Note: the PDK is modified. The flow below ran on IHP SG13G2 with a modified .lib file, in which the cells' delays, pin capacitances and power were randomly rescaled. The results are therefore not those of the original IHP SG13G2. The other PDK files (.lef, .gds, wire RC) are unchanged.

File: src/rtl/tcni_pkg.sv
// Shared types for the TCNI release-time scheduler: word type, FSM states,
// the flow table entry and the wrap-safe release test.
package tcni_pkg;

   localparam int NI_WORD_LENGTH = 32;

   typedef logic [NI_WORD_LENGTH-1:0] word;

   typedef enum logic [1:0] {
      S_IDLE,
      S_SCAN,
      S_ISSUE,
      S_BUSY
   } sched_state_t;

   typedef struct packed {
      logic enable;
      word  offset;
      word  period;
      word  addr;
      word  len;
      word  next_rel;
   } flow_slot_t;

   // Due when the signed distance from the release instant is non-negative,
   // so the comparison stays correct across time base wrap.
   function automatic logic release_due(input logic enable, input word now, input word next_rel);
      word diff;
      diff = now - next_rel;
      return enable && !diff[NI_WORD_LENGTH-1];
   endfunction

endpackage

File: src/rtl/tcni_rr_picker.sv
// Combinational round-robin picker: searches the due vector starting at the
// slot after the last grant and returns the first due slot.
module tcni_rr_picker #(
   parameter int NUM_FLOWS = 4
) (
   input  logic [NUM_FLOWS-1:0]         due,
   input  logic [$clog2(NUM_FLOWS)-1:0] last,
   output logic [$clog2(NUM_FLOWS)-1:0] grant,
   output logic                         valid
);

   localparam int FW = $clog2(NUM_FLOWS);

   logic [FW-1:0] idx;

   always_comb begin
      grant = '0;
      valid = 1'b0;
      idx   = '0;
      for (int unsigned i = 1; i <= NUM_FLOWS; i++) begin
         idx = last + FW'(i);
         if (!valid && due[idx]) begin
            grant = idx;
            valid = 1'b1;
         end
      end
   end

endmodule

File: src/rtl/tcni_scheduler.sv
// Release-time scheduler for the TCNI DMA: a table of periodic flows against a
// free-running time base, issuing one serialized burst request per release.
module tcni_scheduler
   import tcni_pkg::*;
#(
   parameter int NUM_FLOWS = 4,
   parameter int LEN_W     = 16
) (
   input  logic                         clock,
   input  logic                         reset,
   input  logic                         cfg_we,
   input  logic [$clog2(NUM_FLOWS)-1:0] cfg_flow,
   input  logic                         cfg_enable,
   input  logic [31:0]                  cfg_offset,
   input  logic [31:0]                  cfg_period,
   input  logic [31:0]                  cfg_addr,
   input  logic [LEN_W-1:0]             cfg_len,
   input  logic                         start,
   input  logic                         stop,
   output logic                         running,
   output logic                         cfg_err,
   output logic [31:0]                  now,
   output logic                         req_valid,
   input  logic                         req_ready,
   output logic [31:0]                  req_addr,
   output logic [LEN_W-1:0]             req_len,
   output logic [$clog2(NUM_FLOWS)-1:0] req_flow,
   input  logic                         dma_done,
   output logic [NUM_FLOWS-1:0]         overrun,
   input  logic                         overrun_clr
);

   localparam int FW = $clog2(NUM_FLOWS);

   sched_state_t   state;
   flow_slot_t     slots [NUM_FLOWS];
   logic [FW-1:0]  rr_ptr;
   logic           stop_pend;

   logic [NUM_FLOWS-1:0] due;
   logic [FW-1:0]        last_grant;
   logic [FW-1:0]        pick;
   logic                 pick_valid;
   word                  cur_period;
   word                  cur_next;
   word                  late;

   always_comb begin
      due = '0;
      for (int unsigned i = 0; i < NUM_FLOWS; i++) begin
         due[i] = release_due(slots[i].enable, now, slots[i].next_rel);
      end
   end

   // rr_ptr holds the first-priority slot; the picker wants the last grant.
   assign last_grant = rr_ptr - FW'(1);

   tcni_rr_picker #(
      .NUM_FLOWS (NUM_FLOWS)
   ) u_picker (
      .due   (due),
      .last  (last_grant),
      .grant (pick),
      .valid (pick_valid)
   );

   assign cur_period = slots[req_flow].period;
   assign cur_next   = slots[req_flow].next_rel;
   assign late       = now - cur_next;
   assign running    = (state != S_IDLE);

   always_ff @(posedge clock or negedge reset) begin
      if (!reset) begin
         state     <= S_IDLE;
         now       <= '0;
         rr_ptr    <= '0;
         stop_pend <= 1'b0;
         cfg_err   <= 1'b0;
         overrun   <= '0;
         req_valid <= 1'b0;
         req_addr  <= '0;
         req_len   <= '0;
         req_flow  <= '0;
         for (int unsigned i = 0; i < NUM_FLOWS; i++) begin
            slots[i] <= '0;
         end
      end else begin
         if (overrun_clr) begin
            overrun <= '0;
            cfg_err <= 1'b0;
         end

         if (cfg_we) begin
            if (state == S_IDLE) begin
               slots[cfg_flow].enable <= cfg_enable;
               slots[cfg_flow].offset <= cfg_offset;
               slots[cfg_flow].period <= cfg_period;
               slots[cfg_flow].addr   <= cfg_addr;
               slots[cfg_flow].len    <= word'(cfg_len);
            end else begin
               cfg_err <= 1'b1;
            end
         end

         if (stop && state != S_IDLE) stop_pend <= 1'b1;
         if (state != S_IDLE) now <= now + 32'd1;

         case (state)
            S_IDLE: begin
               if (start) begin
                  now       <= '0;
                  stop_pend <= 1'b0;
                  for (int unsigned i = 0; i < NUM_FLOWS; i++) begin
                     slots[i].next_rel <= slots[i].offset;
                  end
                  state <= S_SCAN;
               end
            end
            S_SCAN: begin
               if (stop_pend) begin
                  state <= S_IDLE;
               end else if (pick_valid) begin
                  req_addr  <= slots[pick].addr;
                  req_len   <= slots[pick].len[LEN_W-1:0];
                  req_flow  <= pick;
                  req_valid <= 1'b1;
                  state     <= S_ISSUE;
               end
            end
            S_ISSUE: begin
               if (req_ready) begin
                  // Overrun set is placed after the clear so a same-cycle set wins.
                  if (cur_period != '0 && late >= cur_period) overrun[req_flow] <= 1'b1;
                  slots[req_flow].next_rel <= cur_next + cur_period;
                  if (cur_period == '0) slots[req_flow].enable <= 1'b0;
                  rr_ptr    <= req_flow + FW'(1);
                  req_valid <= 1'b0;
                  state     <= S_BUSY;
               end
            end
            S_BUSY: begin
               if (dma_done) state <= S_SCAN;
            end
            default: state <= S_IDLE;
         endcase
      end
   end

endmodule

File: config.mk
export PLATFORM = ihp-sg13g2
export DESIGN_NAME = tcni_scheduler
export DESIGN_NICKNAME = d
export VERILOG_FILES = /design/src/rtl/tcni_pkg.sv /design/src/rtl/tcni_rr_picker.sv /design/src/rtl/tcni_scheduler.sv
export SDC_FILE = /design/constraint.sdc
export NUM_CORES = 1
export LEC_CHECK = 0
export BUFFER_PORTS_ARGS = -buffer_cell sg13g2_buf_2
export CAP_MARGIN = 20
export CORE_ASPECT_RATIO = 0.6
export CORE_UTILIZATION = 60
export DETAILED_ROUTE_END_ITERATION = 8
export GPL_ROUTABILITY_DRIVEN = 0
export LIB_FILES = /design/modified/sg13g2_stdcell_typ_1p20V_25C.lib
export PLACE_DENSITY_LB_ADDON = 0.1
export SLEW_MARGIN = 10
export SYNTH_ARGS = -nofsm -noshare
export SYNTH_HDL_FRONTEND = slang
export SYNTH_HIERARCHICAL = 1
export SYNTH_SLANG_ARGS = --single-unit
File: constraint.sdc
create_clock -name clock -period 10.6 [get_ports clock]
set_input_delay 0 -clock clock [delete_from_list [all_inputs] [get_ports clock]]
set_output_delay 0 -clock clock [all_outputs]
set_load 0.01 [all_outputs]
File: ihp-sg13g2_excerpts/config.mk
# Some lines of ihp-sg13g2/config.mk
# A value set with ?= is a default, which the design's own settings replace.
export DONT_USE_CELLS += \
sg13g2_lgcp_1 \
sg13g2_sighold \
sg13g2_slgcp_1 \
sg13g2_dfrbp_2
export IO_PLACER_V ?= Metal2
export IO_PLACER_H ?= Metal3
export MIN_ROUTING_LAYER    ?= Metal2
export MAX_ROUTING_LAYER    ?= Metal5
File: ihp-sg13g2_excerpts/tech.lef
# Some lines of ihp-sg13g2/lef/sg13g2_tech.lef
LAYER Metal1
  TYPE ROUTING ;
  DIRECTION HORIZONTAL ;
  PITCH 0.42 ;
  WIDTH 0.16 ;
END Metal1
LAYER Metal2
  TYPE ROUTING ;
  DIRECTION VERTICAL ;
  PITCH 0.48 ;
  WIDTH 0.20 ;
END Metal2
LAYER Metal3
  TYPE ROUTING ;
  DIRECTION HORIZONTAL ;
  PITCH 0.42 ;
  WIDTH 0.20 ;
END Metal3
LAYER Metal4
  TYPE ROUTING ;
  DIRECTION VERTICAL ;
  PITCH 0.48 ;
  WIDTH 0.20 ;
END Metal4
LAYER Metal5
  TYPE ROUTING ;
  DIRECTION HORIZONTAL ;
  PITCH 0.42 ;
  WIDTH 0.20 ;
END Metal5
# Some lines of ihp-sg13g2/lef/sg13g2_stdcell.lef
SITE CoreSite
  CLASS CORE ;
  SIZE 0.48 BY 3.78 ;
END CoreSite
File: ihp-sg13g2_excerpts/setRC.tcl
# Some lines of ihp-sg13g2/setRC.tcl
# Resistance in kohm and capacitance in pF, per um of wire. Final timing uses extracted values instead.
set_layer_rc -layer Metal2 -resistance 2.53519E-03 -capacitance 1.69121E-04
set_layer_rc -layer Metal3 -resistance 1.54329E-03 -capacitance 1.82832E-04
set_layer_rc -layer Metal4 -resistance 6.31424E-04 -capacitance 1.66454E-04
set_layer_rc -layer Metal5 -resistance 6.84051E-04 -capacitance 8.57431E-05
set_wire_rc -signal -resistance 2.07259E-03 -capacitance 1.73072E-04
set_wire_rc -clock -resistance 2.48603E-03 -capacitance 1.44812E-04
File: ihp-sg13g2_excerpts/modified/cells.lib
/* modified .lib (not the original values) */
/* Excerpt of the modified library that the flow read. It holds, for a selection of cell families,
   the type with the most instances after synthesis of run 1. It also covers part of the worst setup
   path after layout of run 1. Delay tables are given for some arcs of that path, cut to the rows
   and columns near its slews and loads. Of an arc's conditions, only those that set its delay on
   the path are kept. The other tables are samples, cut to their first index points. Other cells,
   attributes and tables are omitted. */
/* /design/modified/sg13g2_stdcell_typ_1p20V_25C.lib (modified) */
library (sg13g2_stdcell_typ_1p20V_25C) {
  delay_model : table_lookup;
  capacitive_load_unit (1,pf);
  leakage_power_unit : "1pW";
  time_unit : "1ns";
  voltage_unit : "1V";
  nom_voltage : 1.2;
  power_lut_template (POWER_7x7ds1) {
    variable_1 : input_transition_time;
    variable_2 : total_output_net_capacitance;
  }
  lu_table_template (TIMING_DELAY_7x7ds1) {
    variable_1 : input_net_transition;
    variable_2 : total_output_net_capacitance;
  }
  power_lut_template (passive_POWER_7x1ds1) {
    variable_1 : input_transition_time;
  }
  cell (sg13g2_a21oi_1) {
    area : 9.072;
    pin (Y) {
      direction : "output";
      function : "!((A1*A2)+B1)";
      timing () {
        related_pin : "A1";
        timing_sense : negative_unate;
        timing_type : combinational;
        cell_rise (TIMING_DELAY_7x7ds1) {
          index_1 ("0.0186, 0.0966, 0.174");
          index_2 ("0.001, 0.0234");
          values ( \
            "0.0487866, 0.185851", \
            "0.0755537, 0.219608", \
            "0.0902061, 0.24799" \
          );
        }
      }
    }
    pin (A1) {
      direction : "input";
      capacitance : 0.00301392;
    }
    pin (A2) {
      direction : "input";
      capacitance : 0.00304949;
    }
    pin (B1) {
      direction : "input";
      capacitance : 0.00287829;
    }
  }
  cell (sg13g2_a22oi_1) {
    area : 10.8486;
    cell_leakage_power : 236.071;
    pin (Y) {
      direction : "output";
      function : "!((A1*A2)+(B1*B2))";
    }
    pin (A1) {
      direction : "input";
      capacitance : 0.00310361;
    }
    pin (A2) {
      direction : "input";
      capacitance : 0.00309569;
    }
    pin (B1) {
      direction : "input";
      capacitance : 0.00303787;
    }
    pin (B2) {
      direction : "input";
      capacitance : 0.00301539;
    }
  }
  cell (sg13g2_and2_1) {
    area : 9.072;
    cell_leakage_power : 298.614;
    pin (X) {
      direction : "output";
      function : "(A*B)";
      timing () {
        related_pin : "A";
        timing_sense : positive_unate;
        timing_type : combinational;
        cell_rise (TIMING_DELAY_7x7ds1) {
          index_1 ("0.0186, 0.0966, 0.174");
          index_2 ("0.001, 0.0234");
          values ( \
            "0.0835348, 0.170203", \
            "0.124094, 0.211989", \
            "0.15071, 0.239646" \
          );
        }
      }
    }
    pin (A) {
      direction : "input";
      capacitance : 0.00373756;
    }
    pin (B) {
      direction : "input";
      capacitance : 0.0037281;
    }
  }
  cell (sg13g2_buf_1) {
    area : 7.2576;
    cell_leakage_power : 214.015;
    pin (X) {
      direction : "output";
      function : "A";
      timing () {
        related_pin : "A";
        timing_sense : positive_unate;
        timing_type : combinational;
        cell_rise (TIMING_DELAY_7x7ds1) {
          index_1 ("0.3294, 0.6408, 1.263, 2.5074");
          index_2 ("0.0648, 0.108, 0.18");
          values ( \
            "0.330509, 0.455342, 0.663614", \
            "0.378182, 0.502552, 0.71069", \
            "0.446318, 0.570856, 0.777913", \
            "0.546338, 0.671237, 0.879585" \
          );
        }
      }
      internal_power () {
        related_pin : "A";
        rise_power (POWER_7x7ds1) {
          index_1 ("0.0186, 0.0966");
          index_2 ("0.001, 0.0234");
          values ( \
            "0.00457154, 0.00489954", \
            "0.00435444, 0.00462329" \
          );
        }
      }
    }
    pin (A) {
      direction : "input";
      capacitance : 0.00237656;
    }
  }
  cell (sg13g2_dfrbpq_1) {
    area : 48.9888;
    cell_leakage_power : 719.828;
    pin (Q) {
      direction : "output";
      function : "IQ";
      timing () {
        related_pin : "CLK";
        timing_sense : non_unate;
        timing_type : rising_edge;
        cell_rise (TIMING_DELAY_7x7ds1) {
          index_1 ("0.0186, 0.0966, 0.174");
          index_2 ("0.039, 0.0648, 0.108");
          values ( \
            "0.182762, 0.232352, 0.314836", \
            "0.209162, 0.258506, 0.341044", \
            "0.226783, 0.276119, 0.358632" \
          );
        }
      }
    }
    pin (CLK) {
      direction : "input";
      capacitance : 0.00288047;
      internal_power () {
        rise_power (passive_POWER_7x1ds1) {
          index_1 ("0.0186, 0.0966");
          values ( \
            "0.00784323, 0.00756895" \
          );
        }
      }
    }
    pin (D) {
      direction : "input";
      capacitance : 0.0014764;
    }
    pin (RESET_B) {
      direction : "input";
      capacitance : 0.00529013;
    }
    ff (IQ,IQN) {
      clear : "RESET_B'";
      clocked_on : "CLK";
      next_state : "D";
    }
  }
  cell (sg13g2_inv_1) {
    area : 5.4432;
    cell_leakage_power : 78.754;
    pin (Y) {
      direction : "output";
      function : "!(A)";
      timing () {
        related_pin : "A";
        timing_sense : negative_unate;
        timing_type : combinational;
        cell_fall (TIMING_DELAY_7x7ds1) {
          index_1 ("0.0186, 0.0966, 0.174");
          index_2 ("0.0234, 0.039");
          values ( \
            "0.0670978, 0.0991454", \
            "0.109601, 0.144598", \
            "0.141262, 0.18244" \
          );
        }
      }
    }
    pin (A) {
      direction : "input";
      capacitance : 0.00421515;
    }
  }
  cell (sg13g2_mux2_1) {
    area : 18.144;
    cell_leakage_power : 517.312;
    pin (X) {
      direction : "output";
      function : "(!S*A0)+(S*A1)";
      internal_power () {
        related_pin : "S";
        rise_power (POWER_7x7ds1) {
          index_1 ("0.0186, 0.0966, 0.174");
          index_2 ("0.001, 0.0234");
          values ( \
            "0.0084414, 0.00879535", \
            "0.00835645, 0.00869246", \
            "0.00832743, 0.0085976" \
          );
        }
      }
    }
    pin (A0) {
      direction : "input";
      capacitance : 0.00411521;
    }
    pin (A1) {
      direction : "input";
      capacitance : 0.00426922;
    }
    pin (S) {
      direction : "input";
      capacitance : 0.00747446;
    }
  }
  cell (sg13g2_mux4_1) {
    area : 38.1024;
    pin (X) {
      direction : "output";
      function : "(A0*(!S0*!S1))+(A1*(S0*!S1))+(A2*(!S0*S1))+(A3*(S0*S1))";
      timing () {
        related_pin : "S0";
        timing_sense : negative_unate;
        timing_type : combinational;
        when : "(A2 * !A3 * S1)";
        cell_fall (TIMING_DELAY_7x7ds1) {
          index_1 ("0.3294, 0.6408");
          index_2 ("0.001, 0.0234, 0.039");
          values ( \
            "0.237478, 0.301898, 0.333685", \
            "0.281895, 0.346529, 0.37821" \
          );
        }
      }
    }
    pin (A0) {
      direction : "input";
      capacitance : 0.00411795;
    }
    pin (A1) {
      direction : "input";
      capacitance : 0.00408442;
    }
    pin (A2) {
      direction : "input";
      capacitance : 0.00411595;
    }
    pin (A3) {
      direction : "input";
      capacitance : 0.00420736;
    }
    pin (S0) {
      direction : "input";
      capacitance : 0.0122082;
    }
    pin (S1) {
      direction : "input";
      capacitance : 0.00742671;
    }
  }
  cell (sg13g2_nand2_1) {
    area : 7.2576;
    cell_leakage_power : 108.869;
    pin (Y) {
      direction : "output";
      function : "!(A*B)";
      timing () {
        related_pin : "A";
        timing_sense : negative_unate;
        timing_type : combinational;
        cell_rise (TIMING_DELAY_7x7ds1) {
          index_1 ("0.0186, 0.0966");
          index_2 ("0.001, 0.0234");
          values ( \
            "0.0159026, 0.0608022", \
            "0.0305939, 0.0906591" \
          );
        }
      }
    }
    pin (A) {
      direction : "input";
      capacitance : 0.00352083;
    }
    pin (B) {
      direction : "input";
      capacitance : 0.00363331;
    }
  }
  cell (sg13g2_nor2_1) {
    area : 7.2576;
    cell_leakage_power : 115.264;
    pin (Y) {
      direction : "output";
      function : "!(A+B)";
    }
    pin (A) {
      direction : "input";
      capacitance : 0.00297987;
    }
    pin (B) {
      direction : "input";
      capacitance : 0.00286068;
    }
  }
  cell (sg13g2_nor4_1) {
    area : 10.8864;
    pin (Y) {
      direction : "output";
      function : "!(A+B+C+D)";
      timing () {
        related_pin : "A";
        timing_sense : negative_unate;
        timing_type : combinational;
        cell_fall (TIMING_DELAY_7x7ds1) {
          index_1 ("0.174, 0.3294");
          index_2 ("0.001, 0.0234");
          values ( \
            "0.067418, 0.134048", \
            "0.0909946, 0.179732" \
          );
        }
      }
    }
    pin (A) {
      direction : "input";
      capacitance : 0.00292701;
    }
    pin (B) {
      direction : "input";
      capacitance : 0.00294294;
    }
    pin (C) {
      direction : "input";
      capacitance : 0.00291288;
    }
    pin (D) {
      direction : "input";
      capacitance : 0.00277594;
    }
  }
  cell (sg13g2_o21ai_1) {
    area : 9.072;
    cell_leakage_power : 264.678;
    pin (Y) {
      direction : "output";
      function : "!((A1+A2)*B1)";
      timing () {
        related_pin : "A1";
        timing_sense : negative_unate;
        timing_type : combinational;
        cell_rise (TIMING_DELAY_7x7ds1) {
          index_1 ("0.0966, 0.174");
          index_2 ("0.001, 0.0234");
          values ( \
            "0.0791391, 0.212507", \
            "0.0945237, 0.235525" \
          );
        }
      }
    }
    pin (A1) {
      direction : "input";
      capacitance : 0.00414701;
    }
    pin (A2) {
      direction : "input";
      capacitance : 0.00410894;
    }
    pin (B1) {
      direction : "input";
      capacitance : 0.00394784;
    }
  }
  cell (sg13g2_or2_1) {
    area : 9.072;
    cell_leakage_power : 184.981;
    pin (X) {
      direction : "output";
      function : "(A+B)";
      timing () {
        related_pin : "A";
        timing_sense : positive_unate;
        timing_type : combinational;
        cell_rise (TIMING_DELAY_7x7ds1) {
          index_1 ("0.0186, 0.0966");
          index_2 ("0.001, 0.0234");
          values ( \
            "0.0450934, 0.0978728", \
            "0.0748243, 0.128022" \
          );
        }
      }
    }
    pin (A) {
      direction : "input";
      capacitance : 0.00259219;
    }
    pin (B) {
      direction : "input";
      capacitance : 0.00241198;
    }
  }
  cell (sg13g2_xnor2_1) {
    area : 14.5152;
    cell_leakage_power : 241.511;
    pin (Y) {
      direction : "output";
      function : "!(A^B)";
      timing () {
        related_pin : "A";
        timing_sense : non_unate;
        timing_type : combinational;
        cell_rise (TIMING_DELAY_7x7ds1) {
          index_1 ("0.0186, 0.0966, 0.174");
          index_2 ("0.001, 0.0234");
          values ( \
            "0.0625555, 0.214377", \
            "0.0942285, 0.25137", \
            "0.113904, 0.283322" \
          );
        }
      }
    }
    pin (A) {
      direction : "input";
      capacitance : 0.00747698;
    }
    pin (B) {
      direction : "input";
      capacitance : 0.00676745;
    }
  }
}
Results with the modified .lib:
Word level (Yosys, flattened, before mapping)
Cells that the tools add are included.
Widths: inputs -> output; s select.

word-level totals
  flip-flop bits (word level) = 737
  input bits = 123
  output and inout bits = 89
  word-level logic and storage cells = 184

operators by class
  add/subtract/negate cells = 12
  magnitude comparators = 12
  equality and inequality tests = 9
  mux-type cells = 84
  bitwise gates (word level) = 5
  reductions and logical operators = 28

operators with widths
  operator               count
  $bwmux 644             7
  $mux 644               4
  $demux 161 s2          7
  $bmux 161 s2           2
  $mux 129               4
  $mux 128               3
  $mux 161               2
  $mux 96                3
  $mux 32                8
  $pmux 32 s2            4
  $mux 160               1
  $sub 32x32->32         5
  $mux 64                1
  $add 32x1->32 const B  1
  $add 32x32->32         1
  $ge 32x32->1           1
  $logic_not 32->1       1
  $reduce_bool 32->1     1
  $mux 1                 18
  $mux 2                 9
  $mux 4                 4
  $lt 2x3->1 const B     5
  $logic_and 1x1->1      12
  $ne 2x2->1 const B     5
  22 further kinds       41

Longest topological paths before layout
Gate-level depths: netlist of run 1.

  depth in word-level cells = 19
  gate-level depth with buffers = 27
  mapped depth without buffers = 22

Cells and area by module
Netlist of run 1, hierarchy kept.

by module, submodules not included
  module          times used  cells an instance  area an instance (µm²)  seq. area each (µm²)
  tcni_scheduler  1           3350               65259.4                 32969.5
  tcni_rr_picker  1           15                 148.7                   0.0

Worst setup path after synthesis of run 1
OpenSTA, ideal clock, no wires.

  path type = flip-flop to flip-flop
  start point = register now[1]
  end point = register req_addr[22]
  setup time = 83 ps
  arrival = 3551 ps
  required time = 10517 ps
  setup slack = 6966 ps
  stages on the path, launching flop included = 27
  path buffers = 4
  clock period less this slack = 3634 ps
  cells stage by stage = dfrbpq_1 buf_1 inv_1 a21o_1 a221oi_1 a221oi_1 o21ai_1 o21ai_1 a22oi_1 a21o_1 a22oi_1 a221oi_1 nor4_1 nor3_1 o21ai_1 a221oi_1 nor2_1 a21o_1 a21oi_1 mux2_1 a22oi_1 o21ai_1 buf_1 buf_1 buf_1 mux4_1 mux2_1

between the ends
  word-level cells in the longest chain between the ends = 19
  elaborated cells on any way between the ends = 39
  classes of those cells = add/sub: 4; mux: 19; bitwise: 1; reduce/logical: 15

ends and longest elaborated chain
  item                                 RTL line               source
  start: declaration                   tcni_scheduler.sv:22   output logic [31:0] now,
  start signal: assignment             tcni_scheduler.sv:106  if (state != S_IDLE) now <= now + 32'd1;
  $sub 32x32->32 (*)                   tcni_pkg.sv:29         diff = now - next_rel;
  $logic_not 1->1 (*)                  tcni_pkg.sv:30         return enable && !diff[NI_WORD_LENGTH-1];
  $logic_and 1x1->1 (*)                tcni_pkg.sv:30
  net due[3]                           tcni_scheduler.sv:40   logic [NUM_FLOWS-1:0] due;
  $bmux 1 s2                           tcni_rr_picker.sv:22   if (!valid && due[idx]) begin
  $mux 1 (implied by the code)         tcni_rr_picker.sv:22
  $mux 1                               tcni_rr_picker.sv:22
  $logic_not 1->1                      tcni_rr_picker.sv:22
  [... 4 more ...]                     --
  $mux 1                               tcni_rr_picker.sv:22
  $logic_not 1->1                      tcni_rr_picker.sv:22
  $logic_and 1x1->1                    tcni_rr_picker.sv:22
  $mux 2 (*)                           tcni_rr_picker.sv:22
  net pick[0]                          tcni_scheduler.sv:42   logic [FW-1:0] pick;
  $not 2->3 (implied by the code) (*)  tcni_scheduler.sv:123  req_addr <= slots[pick].addr;
  $bmux 161 s2 (*)                     tcni_scheduler.sv:123
  $mux 96 (*) (2 in a row)             --
  end signal: assignment               tcni_scheduler.sv:123
  end: declaration                     tcni_scheduler.sv:25   output logic [31:0] req_addr,

The timed path passes the listed nets; every way through them passes the cells marked *. The select of a mux whose other input is x is not followed.
A chain may end at the register's enable or synchronous reset.

Worst setup path in the final report of run 1
  start point = register now[1]
  end point = register req_addr[30]

Same word-level chain as after synthesis.

The excerpt's cells in the synthesized netlist of run 1
cells by type
  cell type                      count  area of all instances (µm²)
  dfrbpq_1                       673    32969.5
  mux2_1                         507    9199.0
  buf_1                          335    2431.3
  nand2_1                        314    2278.9
  o21ai_1                        205    1859.8
  a22oi_1                        170    1844.3
  nor2_1                         131    950.7
  inv_1                          115    626.0
  mux4_1                         111    4229.4
  xnor2_1                        90     1306.4
  a21oi_1                        87     789.3
  and2_1                         54     489.9
  or2_1                          31     281.2
  nor4_1                         24     261.3
  types not in the excerpt (20)  518    5891.4
  all cells                      3365   65408.1

Worst setup path after layout of run 1, arc by arc
Extracted parasitics: loads include the wires, and delays are computed at the effective capacitance, not at the whole load.

launch
  path type = flip-flop to flip-flop
  launch clock arrival = 0.3614 ns

arcs
  cell type  arc       edges         input wire delay (ns)  input transition (ns)  load (pF)  cell delay (ns)  output arrival (ns)
  dfrbpq_1   CLK to Q  rise to rise  0.0000                 0.0270                 0.0431     0.1933           0.5547
  inv_1      A to Y    rise to fall  0.0005                 0.1240                 0.0288     0.1336           0.6888
  a21o_1     B1 to X   fall to fall  0.0002                 0.1015                 0.0049     0.1409           0.8299
  a221oi_1   B1 to Y   fall to rise  0.0000                 0.0346                 0.0068     0.1589           0.9889
  a221oi_1   C1 to Y   rise to fall  0.0001                 0.1568                 0.0071     0.0888           1.0777
  o21ai_1    A1 to Y   fall to rise  0.0001                 0.0982                 0.0066     0.1131           1.1909
  o21ai_1    B1 to Y   rise to fall  0.0001                 0.0855                 0.0040     0.0522           1.2432
  a22oi_1    B1 to Y   fall to rise  0.0000                 0.0400                 0.0050     0.0928           1.3360
  a21o_1     B1 to X   rise to rise  0.0000                 0.0859                 0.0043     0.0960           1.4321
  a22oi_1    B1 to Y   rise to fall  0.0000                 0.0347                 0.0161     0.1134           1.5456
  a221oi_1   C1 to Y   fall to rise  0.0003                 0.1249                 0.0083     0.1600           1.7059
  nor4_1     A to Y    rise to fall  0.0000                 0.1744                 0.0048     0.0789           1.7848
  nor3_1     A to Y    fall to rise  0.0000                 0.0510                 0.0243     0.2327           2.0176
  o21ai_1    A1 to Y   rise to fall  0.0008                 0.2594                 0.0173     0.1633           2.1817
  a221oi_1   C1 to Y   fall to rise  0.0004                 0.1197                 0.0057     0.1374           2.3196
  nor2_1     A to Y    rise to fall  0.0001                 0.1453                 0.0083     0.0699           2.3896
  a21o_1     A2 to X   fall to fall  0.0000                 0.0457                 0.0046     0.1267           2.5164
  a21oi_1    A1 to Y   fall to rise  0.0000                 0.0342                 0.0216     0.1816           2.6980
  a21oi_1    A1 to Y   rise to fall  0.0001                 0.2077                 0.0053     0.1224           2.8205
  o21ai_1    A2 to Y   fall to rise  0.0000                 0.0836                 0.1049     0.6650           3.4856
  buf_1      A to X    rise to rise  0.0045                 0.8590                 0.1132     0.5394           4.0294
  buf_1      A to X    rise to rise  0.0037                 0.4818                 0.1325     0.5470           4.5802
  buf_1      A to X    rise to rise  0.0038                 0.5617                 0.1210     0.5272           5.1112
  mux4_1     S0 to X   rise to fall  0.0010                 0.5136                 0.0054     0.2765           5.3887
  mux2_1     A1 to X   fall to fall  0.0000                 0.0442                 0.0044     0.0949           5.4837

end of the path
  arrival = 5.4837 ns
  required time = 10.8781 ns
  setup slack = 5.3944 ns

Results with the modified .lib:
==> qor.yml, run 1 <==
p_clk_share_pct: 19.3
clock_tree_from_tritoncts: "done"
sequentialPowerShare_pct: 39.6
hold-path-endpoint: "rr_ptr[1]"
floorplan.initialDensity_pct: 60.7
detail_route.iter0.violations: 1887
fin_skew_ns: 0.00817
power.net_switching_uw: 4000
finalHoldViolations: 0
fillCellCount: 4599
fmaxAchievable_mhz: 192
drtPass1Iterations: 5
tritoncts.num_buffers: 102
rsz_0062_raised_after_global_routing: "no"
layout-area-overhead-vs-synth_pct: 12.5
violations: "max-fanout violations"
share_comb_of_total_power_pct: 41.1
worst-path-max-fanout: 8
cts_root_buf: "buf_16"
synth_top_cells_by_area: "dfrbpq_1 (50%), mux2_1 (14%), mux4_1 (6.5%), buf_1 (3.7%), nand2_1 (3.5%)"
pin_count: 212
cts_sinks: 673
post_cts.repair.setup_buffers: 0
holdPathStages: 2
static-leakage-power_uw: 3.55
synth_top_flop_cell: "dfrbpq_1"
internal_power_uw: 6670
detail_route.vias_per_cell: 7.34
synthesis.instances: 3365
antenna_left: 0
yosysTopAreaCellShare_pct: 50.4
post_layout_nonfiller_instances: 3739
synthMostInstantiatedCell: "dfrbpq_1"
rows: 67
cts_resized: 0
nets: 3851
critical_path.n_buffers_inverters: 4
wl_metal2_mm: 67.4
min_period_ns: 5.21
synth_top_cells_by_count: "dfrbpq_1 (673), mux2_1 (507), buf_1 (335)"
timing.critical_path.depth: 24
total_global_routing_track_utilization_pct: 13.8
setup_total_negative_slack_ns: 0
routed-wl-metal4_mm: 4.42
power.share.switching_pct: 37.5
crit_family: "compound AO/OA/AOI/OAI gates"
final_max_slew_viol_count: 0
power-per-cell-area_nw_per_um2: 145
first_pass_grt_wire_length_mm: 219
pin_count_of_the_biggest_net_entering_global_routing: 17
synth_top_area_cell: "dfrbpq_1"
hold_path.startpoint: "rr_ptr[1]"
max_slew_margin_pct: 65.7
critical_path.slowest_cell: "o21ai_1"
cp-start-kind: "flop"
antenna_violations_before_repair: 0
fraction_of_the_yosys_area_taken_by_sequential_cells_pct: 50.4
tapcell.inserted: 0
routed_wl_mm: 147
post_synth_instance_area_sq_um: 65400
place.port_buffers: 211
max-vdd-ir-drop_v: 0.00613
average_instance_area_after_synthesis_sq_um: 19.4
core_sq_um: 108000
mappedNetlistNets: 3488
worst_setup_hold_path_clk_slew_ns: 0.03
metal3WireLength_mm: 74.1
fanout_violations: 1
number_of_global_route_vias_before_repair: 28600
antennaDiodeCount: 0
status: "finished, violations left"
r2r_end: "req_addr[30]"
final_period_util_pct: 49.1
crit_required_ns: 10.88
place.detailed.hpwl_mm: 114
timing.critical_path.arrival_ns: 5.48
fp.dieArea_sq_um: 134000
num_vias: 27500
cts.hold.buffers_added: 125
timing.setup.critical_path_class: "reg2reg"
post_synth_num_cell_types: 34
yosys_warnings: 4
fp.dieW_microns: 461
timing.critical_path.cells: "inv_1 > a21o_1 > a221oi_1 > a221oi_1 > o21ai_1 > o21ai_1 > a22oi_1 > a21o_1 > a22oi_1 > a221oi_1 > nor4_1 > nor3_1 > o21ai_1 > a221oi_1 > nor2_1 > a21o_1 > a21oi_1 > a21oi_1 > o21ai_1 > buf_1 > buf_1 > buf_1 > mux4_1 > mux2_1"
hold_path.class: "reg2reg"
cts.path.max_buffers: 3
fraction_of_layout_instances_using_a_drive_strength_above_1_pct: 8.93
synth-seq-cells: 673
final-setup-viol-count: 0
crit-reg2reg-launch: "now[1]"
worst_pin_slew_ns: 0.859
critical_path.max_stage_delay_ns: 0.67
drc_errors: 0
htree_levels: 4
number_of_max_cap_violations: 0
die_h_microns: 291
worstSetupEndpointType: "flop"
wl_per_cell_microns: 39.3
rrSetupSlack_ns: 5.39
r2r_cells: 24
dp.cells: 3499
grt_total_ovfl: 0
clk-insertion-delay-late_ns: 0.36
## cell usage in the layout, fill, tap and decap left out, drive strengths merged
| cell | instances |
|---|---|
| a21oi | 89 |
| nor2b | 36 |
| a21o | 30 |
| mux2 | 507 |
| mux4 | 111 |
| dfrbpq | 673 |
| nor4 | 27 |
| inv | 115 |
| buf | 652 |
| or3 | 7 |
| nand2 | 314 |
| or4 | 5 |
| and2 | 54 |
| nand3 | 82 |
| a221oi | 47 |
| xor2 | 45 |
| nand2b | 68 |
| o21ai | 205 |
| dlygate4sd3 | 125 |
| nor3 | 52 |
| nand4 | 34 |
| a22oi | 170 |
| nor2 | 131 |
| and3 | 28 |
| or2 | 31 |
| xnor2 | 90 |
| nand3b | 11 |
## worst reg2reg max path, delay by kind of cell, from the launching register on
kind | cells | stage delay (ns)
AOI/OAI and AO/OA | 15 | 2.41
and+or+nand+nor | 3 | 0.38
DFF | 1 | 0.19
buffers and inverters | 4 | 1.75
muxes | 2 | 0.37
## cell families after synthesis
| family | Yosys count | share of synthesized area [%] |
|---|---|---|
| AO/OA/AOI/OAI | 541 | 8.54 |
| multiplexers | 618 | 20.5 |
| XOR/XNOR | 135 | 3.00 |
| AND/OR/NAND/NOR | 880 | 11.5 |
| flip-flops | 673 | 50.4 |
| buffers and inverters | 518 | 6.02 |
## layout make-up
cell class / instances / area [sq um] / area share, %
clock buffers: 115 / 5180 / 7.04
inverters: 115 / 626 / 0.850
multi-input cells: 2174 / 28500 / 38.7
flip-flops and latches: 673 / 33000 / 44.8
repair buffers: 662 / 6320 / 8.59
## power groups by stage
stage	Clock (uW)	Sequential [uW]	Combinational, uW
6_report	2060	4220	4390
4_1_cts	2050	4210	4300
2_1_floorplan	0	3950	3410
3_3_place_gp	0	4180	4160
3_5_place_dp	0	4220	4240
5_1_grt	2140	4310	4690
## worst max-delay path by stage
| stage | start | to | slack, ns |
|---|---|---|---|
| CTS | now[1] | req_addr[30] | 5.45 |
| detailed placement | now[1] | req_addr[24] | 5.49 |
| global route | now[18] | req_addr[15] | 5.16 |
| floorplan | now[1] | req_addr[22] | 6.97 |
| finish | now[1] | req_addr[30] | 5.39 |
| global placement | now[1] | req_addr[26] | 5.56 |
## metrics by stage
stage / hold slack [ns] / instance area, sq um / power (uW) / utilization, % / setup slack [ns]
floorplan: 0.0669 / 65400 / 7360 / - / 6.97
global placement: 0.173 / 66400 / 8340 / 61.6 / 5.56
detailed placement: 0.176 / 66400 / 8470 / 61.6 / 5.49
CTS: 0.127 / 73600 / 10600 / 68.3 / 5.45
global route: 0.142 / 73600 / 11100 / 68.3 / 5.16
finish: 0.212 / 73600 / 10700 / 68.3 / 5.39
## sequential cells by signal, indices dropped and copies added, names as in the netlist
register and count:
req_valid 1, slots 580, overrun 4, state 2
cfg_err 1, req_len 16, req_flow 2, req_addr 32
now 32, rr_ptr 2, stop_pend 1
## routing by layer
layer	GRT usage (%)	part of all wire [%]	up-vias
Metal1	-	-	13200
Metal4	0.209	3.0	61
Metal3	25.4	50	860
Metal5	0.223	0.68	-
Metal2	29.6	46	13400
No activity file was read; power rests on OpenSTA's default activity.
==> run 2: changes to the inputs <==
Settings changed: ABC_AREA set to 1.
Clock period 10.6 ns to 5.1 ns, I/O delays scaled along.
Results with the modified .lib:
==> qor.yml, run 2 <==
floorplan.initialDensity_pct: 61.2  # was 60.7%
tritoncts.num_buffers: 102  # unchanged
final-setup-viol-count: 0  # unchanged
drc_errors: 0  # unchanged
fp.dieArea_sq_um: 136000  # was 134,000 sq um
synth-seq-cells: 673  # unchanged
finalHoldViolations: 0  # unchanged
average_instance_area_after_synthesis_sq_um: 14.0  # was 19.4 sq um
routed_wl_mm: 156  # was 147 mm
antenna_violations_before_repair: 0  # unchanged
number_of_max_cap_violations: 0  # unchanged
place.port_buffers: 211  # unchanged
clock_tree_from_tritoncts: "done"  # unchanged
fanout_violations: 1  # unchanged
crit_required_ns: 5.38  # was 10.88 ns
place.detailed.hpwl_mm: 121  # was 114 mm
critical_path.max_stage_delay_ns: 0.22  # was 0.67 ns
synthesis.instances: 4740  # was 3,365
synth_top_area_cell: "dfrbpq_1"  # unchanged
fillCellCount: 5197  # was 4,599
detail_route.iter0.violations: 2056  # was 1,887
crit-reg2reg-launch: "now[1]"  # unchanged
worst_pin_slew_ns: 0.790  # was 0.859 ns
rsz_0062_raised_after_global_routing: "no"  # unchanged
timing.critical_path.arrival_ns: 3.90  # was 5.48 ns
first_pass_grt_wire_length_mm: 238  # was 219 mm
critical_path.slowest_cell: "buf_1"  # was o21ai_1
clk-insertion-delay-late_ns: 0.37  # was 0.36 ns
rrSetupSlack_ns: 1.48  # was 5.39 ns
r2r_end: "req_len[11]"  # was req_addr[30]
largest-register: "slots"  # unchanged
wl_per_cell_microns: 29.4  # was 39.3 microns
detail_route.vias_per_cell: 6.37  # was 7.34
post_synth_instance_area_sq_um: 66500  # was 65,400 sq um
worst-path-max-fanout: 8  # unchanged
largestRegisters: "slots: 580 flops, now: 32 flops, req_addr: 32 flops"  # unchanged
layout_commonest_cell: "nand2_1"  # was dfrbpq_1
layout-area-overhead-vs-synth_pct: 14.3  # was 12.5%
min_period_ns: 3.62  # was 5.21 ns
crit_family: "buffers and inverters"  # was compound AO/OA/AOI/OAI gates
cts.path.max_buffers: 3  # unchanged
power-per-cell-area_nw_per_um2: 295  # was 145 nW/um^2
number_of_global_route_vias_before_repair: 34200  # was 28.6k
fraction_of_the_yosys_area_taken_by_sequential_cells_pct: 49.6  # was 50.4%
hold_path.class: "in2async"  # was reg2reg
worst_setup_hold_path_clk_slew_ns: 0.03  # about the same
number_of_flip_flops_in_the_largest_register: 580  # unchanged
max_slew_margin_pct: 68.5  # was 65.7%
r2r_cells: 36  # was 24
cp-start-kind: "flop"  # unchanged
violations: "max-fanout violations"  # unchanged
tapcell.inserted: 0  # unchanged
worstSetupEndpointType: "flop"  # unchanged
num_vias: 33700  # was 27.5k
fp.dieW_microns: 465  # was 461 microns
drtPass1Iterations: 7  # was 5
finish.utilization_pct: 69.9  # was 68.3%
final_period_util_pct: 71.0  # was 49.1%
synthMostInstantiatedCell: "nand2_1"  # was dfrbpq_1
mappedNetlistNets: 4863  # was 3,488
critical_path.n_buffers_inverters: 9  # was 4
antenna_left: 0  # unchanged
antennaDiodeCount: 0  # unchanged
core_sq_um: 109000  # was 108,000 sq um
post_synth_num_cell_types: 35  # was 34
synth_top_cells_by_count: "nand2_1 (988), dfrbpq_1 (673), nor2_1 (664)"  # was dfrbpq_1 (673), mux2_1 (507), buf_1 (335)
yosys_warnings: 4  # unchanged
critical_path.most_common_cell: "o21ai_1"
pin_count_of_the_biggest_net_entering_global_routing: 17  # unchanged
htree_levels: 4  # unchanged
fmaxAchievable_mhz: 276  # was 192 MHz
status: "finished, violations left"  # unchanged
die_h_microns: 293  # was 291 microns
timing.setup.critical_path_class: "reg2reg"  # unchanged
setup_total_negative_slack_ns: 0  # unchanged
cts_resized: 0  # unchanged
fin_skew_ns: 0.0146  # was 0.00817 ns
nets: 5410  # was 3,851
grt_total_ovfl: 0  # unchanged
multi_input_area_sq_um: 28100  # was 28,500 sq um
fraction_of_layout_instances_using_a_drive_strength_above_1_pct: 7.57  # was 8.93%
final_max_slew_viol_count: 0  # unchanged
yosysTopAreaCellShare_pct: 49.6  # was 50.4%
rows: 67  # unchanged
cts_root_buf: "buf_16"  # unchanged
area.sequential_sq_um: 33000  # unchanged
total_global_routing_track_utilization_pct: 14.6  # was 13.8%
pin_count: 212  # unchanged
layout_common_cells: "nand2_1 (988), dfrbpq_1 (673), nor2_1 (664)"  # was dfrbpq_1 (673), mux2_1 (507), buf_1 (326)
cts_sinks: 673  # unchanged
synth_top_cells_by_area: "dfrbpq_1 (50%), nand2_1 (11%), nor2_1 (7.3%), a21oi_1 (6.9%), o21ai_1 (4.0%)"  # was dfrbpq_1 (50%), mux2_1 (14%), mux4_1 (6.5%), buf_1 (3.7%), nand2_1 (3.5%)
max-vdd-ir-drop_v: 0.0101  # was 0.00613 V
static-leakage-power_uw: 3.24  # was 3.55 uW
synth_top_flop_cell: "dfrbpq_1"  # unchanged
run 2: changes by cell type after synthesis, moves of 130 or more:
cell / change
mux2_1: -457
nand3_1: +130
inv_1: +337
nor2_1: +533
a21oi_1: +417
nand2_1: +674
run 2: cells by family (layout without fill, tap and decap cells):
logic type                count (synthesis)  in the layout  share of synthesized area (%)
AOI/OAI and AO/OA                       963            963                           13.7
xor gates and xnor gates                 39             39                          0.852
buffers and inverters                   803           1361                           8.17
DFF                                     673            673                           49.6
muxes                                    50             50                           1.37
and+or+nand+nor                        2212           2212                           26.3
run 2: how the worst max path moves through the flow:
| stage | startpoint | endpoint | slack [ns] | cells past startpoint |
|---|---|---|---|---|
| floorplan | now[0] | now[31] | 2.56 | 49 |
| detailed placement | now[1] | req_len[11] | 1.55 | 36 |
| global placement | now[1] | req_len[11] | 1.62 | 36 |
| CTS | now[1] | req_len[11] | 1.54 | 36 |
| global route | now[1] | req_len[7] | 1.17 | 36 |
| finish | now[1] | req_len[11] | 1.48 | 36 |
run 2: area by class of cell:
class / instances / share of cell area, %
Clock buffer: 115 / 6.82
Sequential cell: 673 / 43.4
Multi-Input combinational cell: 3264 / 36.9
Inverter: 472 / 3.43
Timing Repair Buffer: 774 / 9.40
run 2: power by group:
part / internal (uW) / total, uW / switching (uW)
clock network: 2600 / 4290 / 1700
logic: 2650 / 9510 / 6860
registers: 7440 / 8610 / 1180
run 2: worst reg2reg max path, delay by kind of cell, from the launching register on:
| kind | cells | stage delay [ns] |
|---|---|---|
| buffers and inverters | 9 | 1.40 |
| AOI/OAI and AO/OA | 11 | 0.91 |
| and+or+nand+nor | 14 | 0.81 |
| DFF | 1 | 0.16 |
| xor gates and xnor gates | 1 | 0.14 |
| muxes | 1 | 0.10 |
run 2: timing repair:
item / CTS / global route
hold endpoints to repair: 463 / 0
setup buffers: 0 / 0
hold buffers: 124 / 0
run 2: metrics by stage:
| stage | cell area, sq um | worst slack, ns | instances | total power [uW] | hold slack [ns] |
|---|---|---|---|---|---|
| 2_1_floorplan | 66500 | 2.56 | 4740 | 14800 | 0.0669 |
| 3_5_place_dp | 68800 | 1.55 | 5059 | 17800 | 0.150 |
| 5_1_grt | 76000 | 1.17 | 5298 | 23800 | 0.0318 |
| 3_3_place_gp | 68800 | 1.62 | 5059 | 17600 | 0.148 |
| 6_report | 76000 | 1.48 | 5298 | 22400 | 0.0975 |
| 4_1_cts | 76000 | 1.54 | 5298 | 22200 | 0.0257 |
run 2: layer usage:
layer   part of all wire, %  vias to the layer above  track usage [%]  routed length, microns
Metal1                    -                    17000                -                       -
Metal3                   51                      970             27.2                   79200
Metal4                  3.7                       39            0.105                    5740
Metal5                 0.49                        -            0.204                     762
Metal2                   45                    15800             31.2                   70200
==> run 3: changes to the inputs <==
Clock period 5.1 ns to 3.4 ns, I/O delays scaled along.
Results with the modified .lib:
==> qor.yml, run 3 (synthesis results as in run 2) <==
pre_cts_setup_slack_ns: 0.0791  # was 1.55 ns
critical_path.slowest_cell: "buf_1"  # unchanged
worstSetupEndpointType: "flop"  # unchanged
tapcell.inserted: 0  # unchanged
tritoncts.num_buffers: 102  # unchanged
routed_wl_mm: 157  # was 156 mm
timing.critical_path.arrival_ns: 3.48  # was 3.90 ns
cts_sinks: 673  # unchanged
finalHoldViolations: 0  # unchanged
drtPass1Iterations: 6  # was 7
crit-reg2reg-launch: "now[2]"  # was now[1]
multi_input_area_sq_um: 28100  # about the same
clock_tree_from_tritoncts: "done"  # unchanged
sequentialPowerShare_pct: 38.3  # was 38.4%
static-leakage-power_uw: 3.22  # was 3.24 uW
p_clk_share_pct: 19.1  # was 19.2%
detail_route.iter0.violations: 2004  # was 2,056
internal_power_uw: 19200  # was 12,700 uW
power.net_switching_uw: 14600  # was 9730 uW
post_layout_nonfiller_instances: 5325  # was 5,298
htree_levels: 4  # unchanged
final_design_area_no_fill_sq_um: 76300  # was 76,000 sq um
place.detailed.hpwl_mm: 122  # was 121 mm
antennaDiodeCount: 0  # unchanged
largestRegisters: "slots: 580 flops, now: 32 flops, req_addr: 32 flops"  # unchanged
core_sq_um: 109000  # unchanged
drc_errors: 0  # unchanged
cp-start-kind: "flop"  # unchanged
place.port_buffers: 211  # unchanged
fp.dieArea_sq_um: 136000  # unchanged
antenna_violations_before_repair: 0  # unchanged
hold_path.startpoint: "cfg_flow[0]"
fp.dieW_microns: 465  # unchanged
worst_pin_slew_ns: 0.620  # was 0.790 ns
fillCellCount: 5205  # was 5,197
startpoint_of_the_worst_setup_timing_path: "now[2]"  # was now[1]
wl_per_cell_microns: 29.4  # about the same
total_global_routing_track_utilization_pct: 14.6  # about the same
finish.utilization_pct: 70.2  # was 69.9%
min_period_ns: 3.20  # was 3.62 ns
worst-path-max-fanout: 8  # unchanged
nets: 5437  # was 5,410
largest-register: "slots"  # unchanged
power.share.switching_pct: 43.2  # was 43.4%
postPlaceCellArea_sq_um: 69000  # was 68,800 sq um
pin_count_of_the_biggest_net_entering_global_routing: 17  # unchanged
hold_path.class: "in2reg"  # was in2async
power-per-cell-area_nw_per_um2: 443  # was 295 nW/um^2
final_period_util_pct: 94.0  # was 71.0%
first_pass_grt_wire_length_mm: 238  # about the same
layout-area-overhead-vs-synth_pct: 14.8  # was 14.3%
worst_setup_hold_path_clk_slew_ns: 0.03  # about the same
number_of_flip_flops_in_the_largest_register: 580  # unchanged
share_comb_of_total_power_pct: 42.6  # was 42.4%
fmaxAchievable_mhz: 313  # was 276 MHz
number_of_global_route_vias_before_repair: 34300  # was 34.2k
cts_root_buf: "buf_16"  # unchanged
antenna_left: 0  # unchanged
die_h_microns: 293  # unchanged
final_max_slew_viol_count: 0  # unchanged
floorplan.initialDensity_pct: 61.2  # unchanged
rsz_0062_raised_after_global_routing: "yes"  # was no
fanout_violations: 1  # unchanged
crit_required_ns: 3.68  # was 5.38 ns
dp.cells: 5086  # was 5,059
number_of_max_cap_violations: 0  # unchanged
grt_total_ovfl: 0  # unchanged
pin_count: 212  # unchanged
detail_route.vias_per_cell: 6.39  # was 6.37
final-setup-viol-count: 0  # unchanged
clk-insertion-delay-late_ns: 0.37  # about the same
max_slew_margin_pct: 75.3  # was 68.5%
violations: "max-fanout violations"  # unchanged
critical_path.most_common_cell: "nand2_1"  # was o21ai_1
critical_path.max_stage_delay_ns: 0.25  # was 0.22 ns
fraction_of_layout_instances_using_a_drive_strength_above_1_pct: 8.58  # was 7.57%
max-vdd-ir-drop_v: 0.0491  # was 0.0101 V
layout_commonest_cell: "nand2_1"  # unchanged
status: "finished, violations left"  # unchanged
postLayoutSetupSlackWorst_ns: 0.205  # was 1.48 ns
fin_skew_ns: 0.0177  # was 0.0146 ns
timing.setup.critical_path_class: "reg2reg"  # unchanged
rows: 67  # unchanged
cts.path.max_buffers: 3  # unchanged
num_vias: 34000  # was 33.7k
layout_common_cells: "nand2_1 (988), dfrbpq_1 (672), nor2_1 (664)"  # was nand2_1 (988), dfrbpq_1 (673), nor2_1 (664)
area.sequential_sq_um: 33000  # about the same
-- run 3: cell types whose count changed in the layout (fill, tap and decap cells not counted), sizes merged --
cell         change
dlygate4sd3      -3
buf             +30
-- run 3: metal layers --
layer   vias to the layer above  GRT usage [%]  routed length, microns
Metal4                       50          0.259                    5550
Metal3                      993           27.0                   78500
Metal5                        -          0.209                     966
Metal1                    17000              -                       -
Metal2                    16000           31.2                   71700
-- run 3: per-stage QoR --
stage                     setup TNS (ns)  total power [uW]  hold WS [ns]
after floorplan                        0             22200        0.0669
after global placement                 0             26400         0.149
after detailed placement               0             26700         0.153
after CTS                              0             33300       0.00558
after global routing             -0.0395             35900        0.0337
final                                  0             33800        0.0643
-- run 3: power by group through the flow --
stage,combinational [uW],clock (uW),sequential (uW)
after floorplan,10000,0,12200
after global placement,13500,0,12900
after detailed placement,13800,0,12900
after CTS,14000,6420,12900
after global routing,16000,6710,13200
final,14400,6450,13000
-- run 3: final cells by class --
class | instances | area share, %
Clock buffer | 115 | 6.79
Inverter | 472 | 3.43
Multi-Input combinational cell | 3264 | 36.8
Sequential cell | 673 | 43.2
Timing Repair Buffer | 801 | 9.77
-- run 3: path summary, 6_finish.rpt --
path                               end  slack [ns]  cells past startpoint
min reg2reg                 overrun[2]        0.20                      2
min                         slots[599]        0.06                      5
max reg2reg                req_len[10]        0.20                     30
max                        req_len[10]        0.20                     30
max in group asynchronous   slots[100]        1.85                      6
min in group asynchronous   slots[318]        0.30                      2
-- run 3: worst max-delay path: cells and delay by family (launching register included) --
kind                   cells  cell delay (ns)
multiplexers               1             0.11
buffers and inverters      5             0.80
flip-flops                 1             0.21
AND/OR/NAND/NOR           17             1.20
AO/OA/AOI/OAI              6             0.66
XOR/XNOR                   1             0.14
-- run 3: what timing repair did --
item / in CTS / in global routing
gates resized for setup: 0 / 30
hold endpoints to repair: 468 / 0
hold buffers: 121 / 0
endpoints found under the setup margin: 0 / 49
setup buffers: 0 / 3
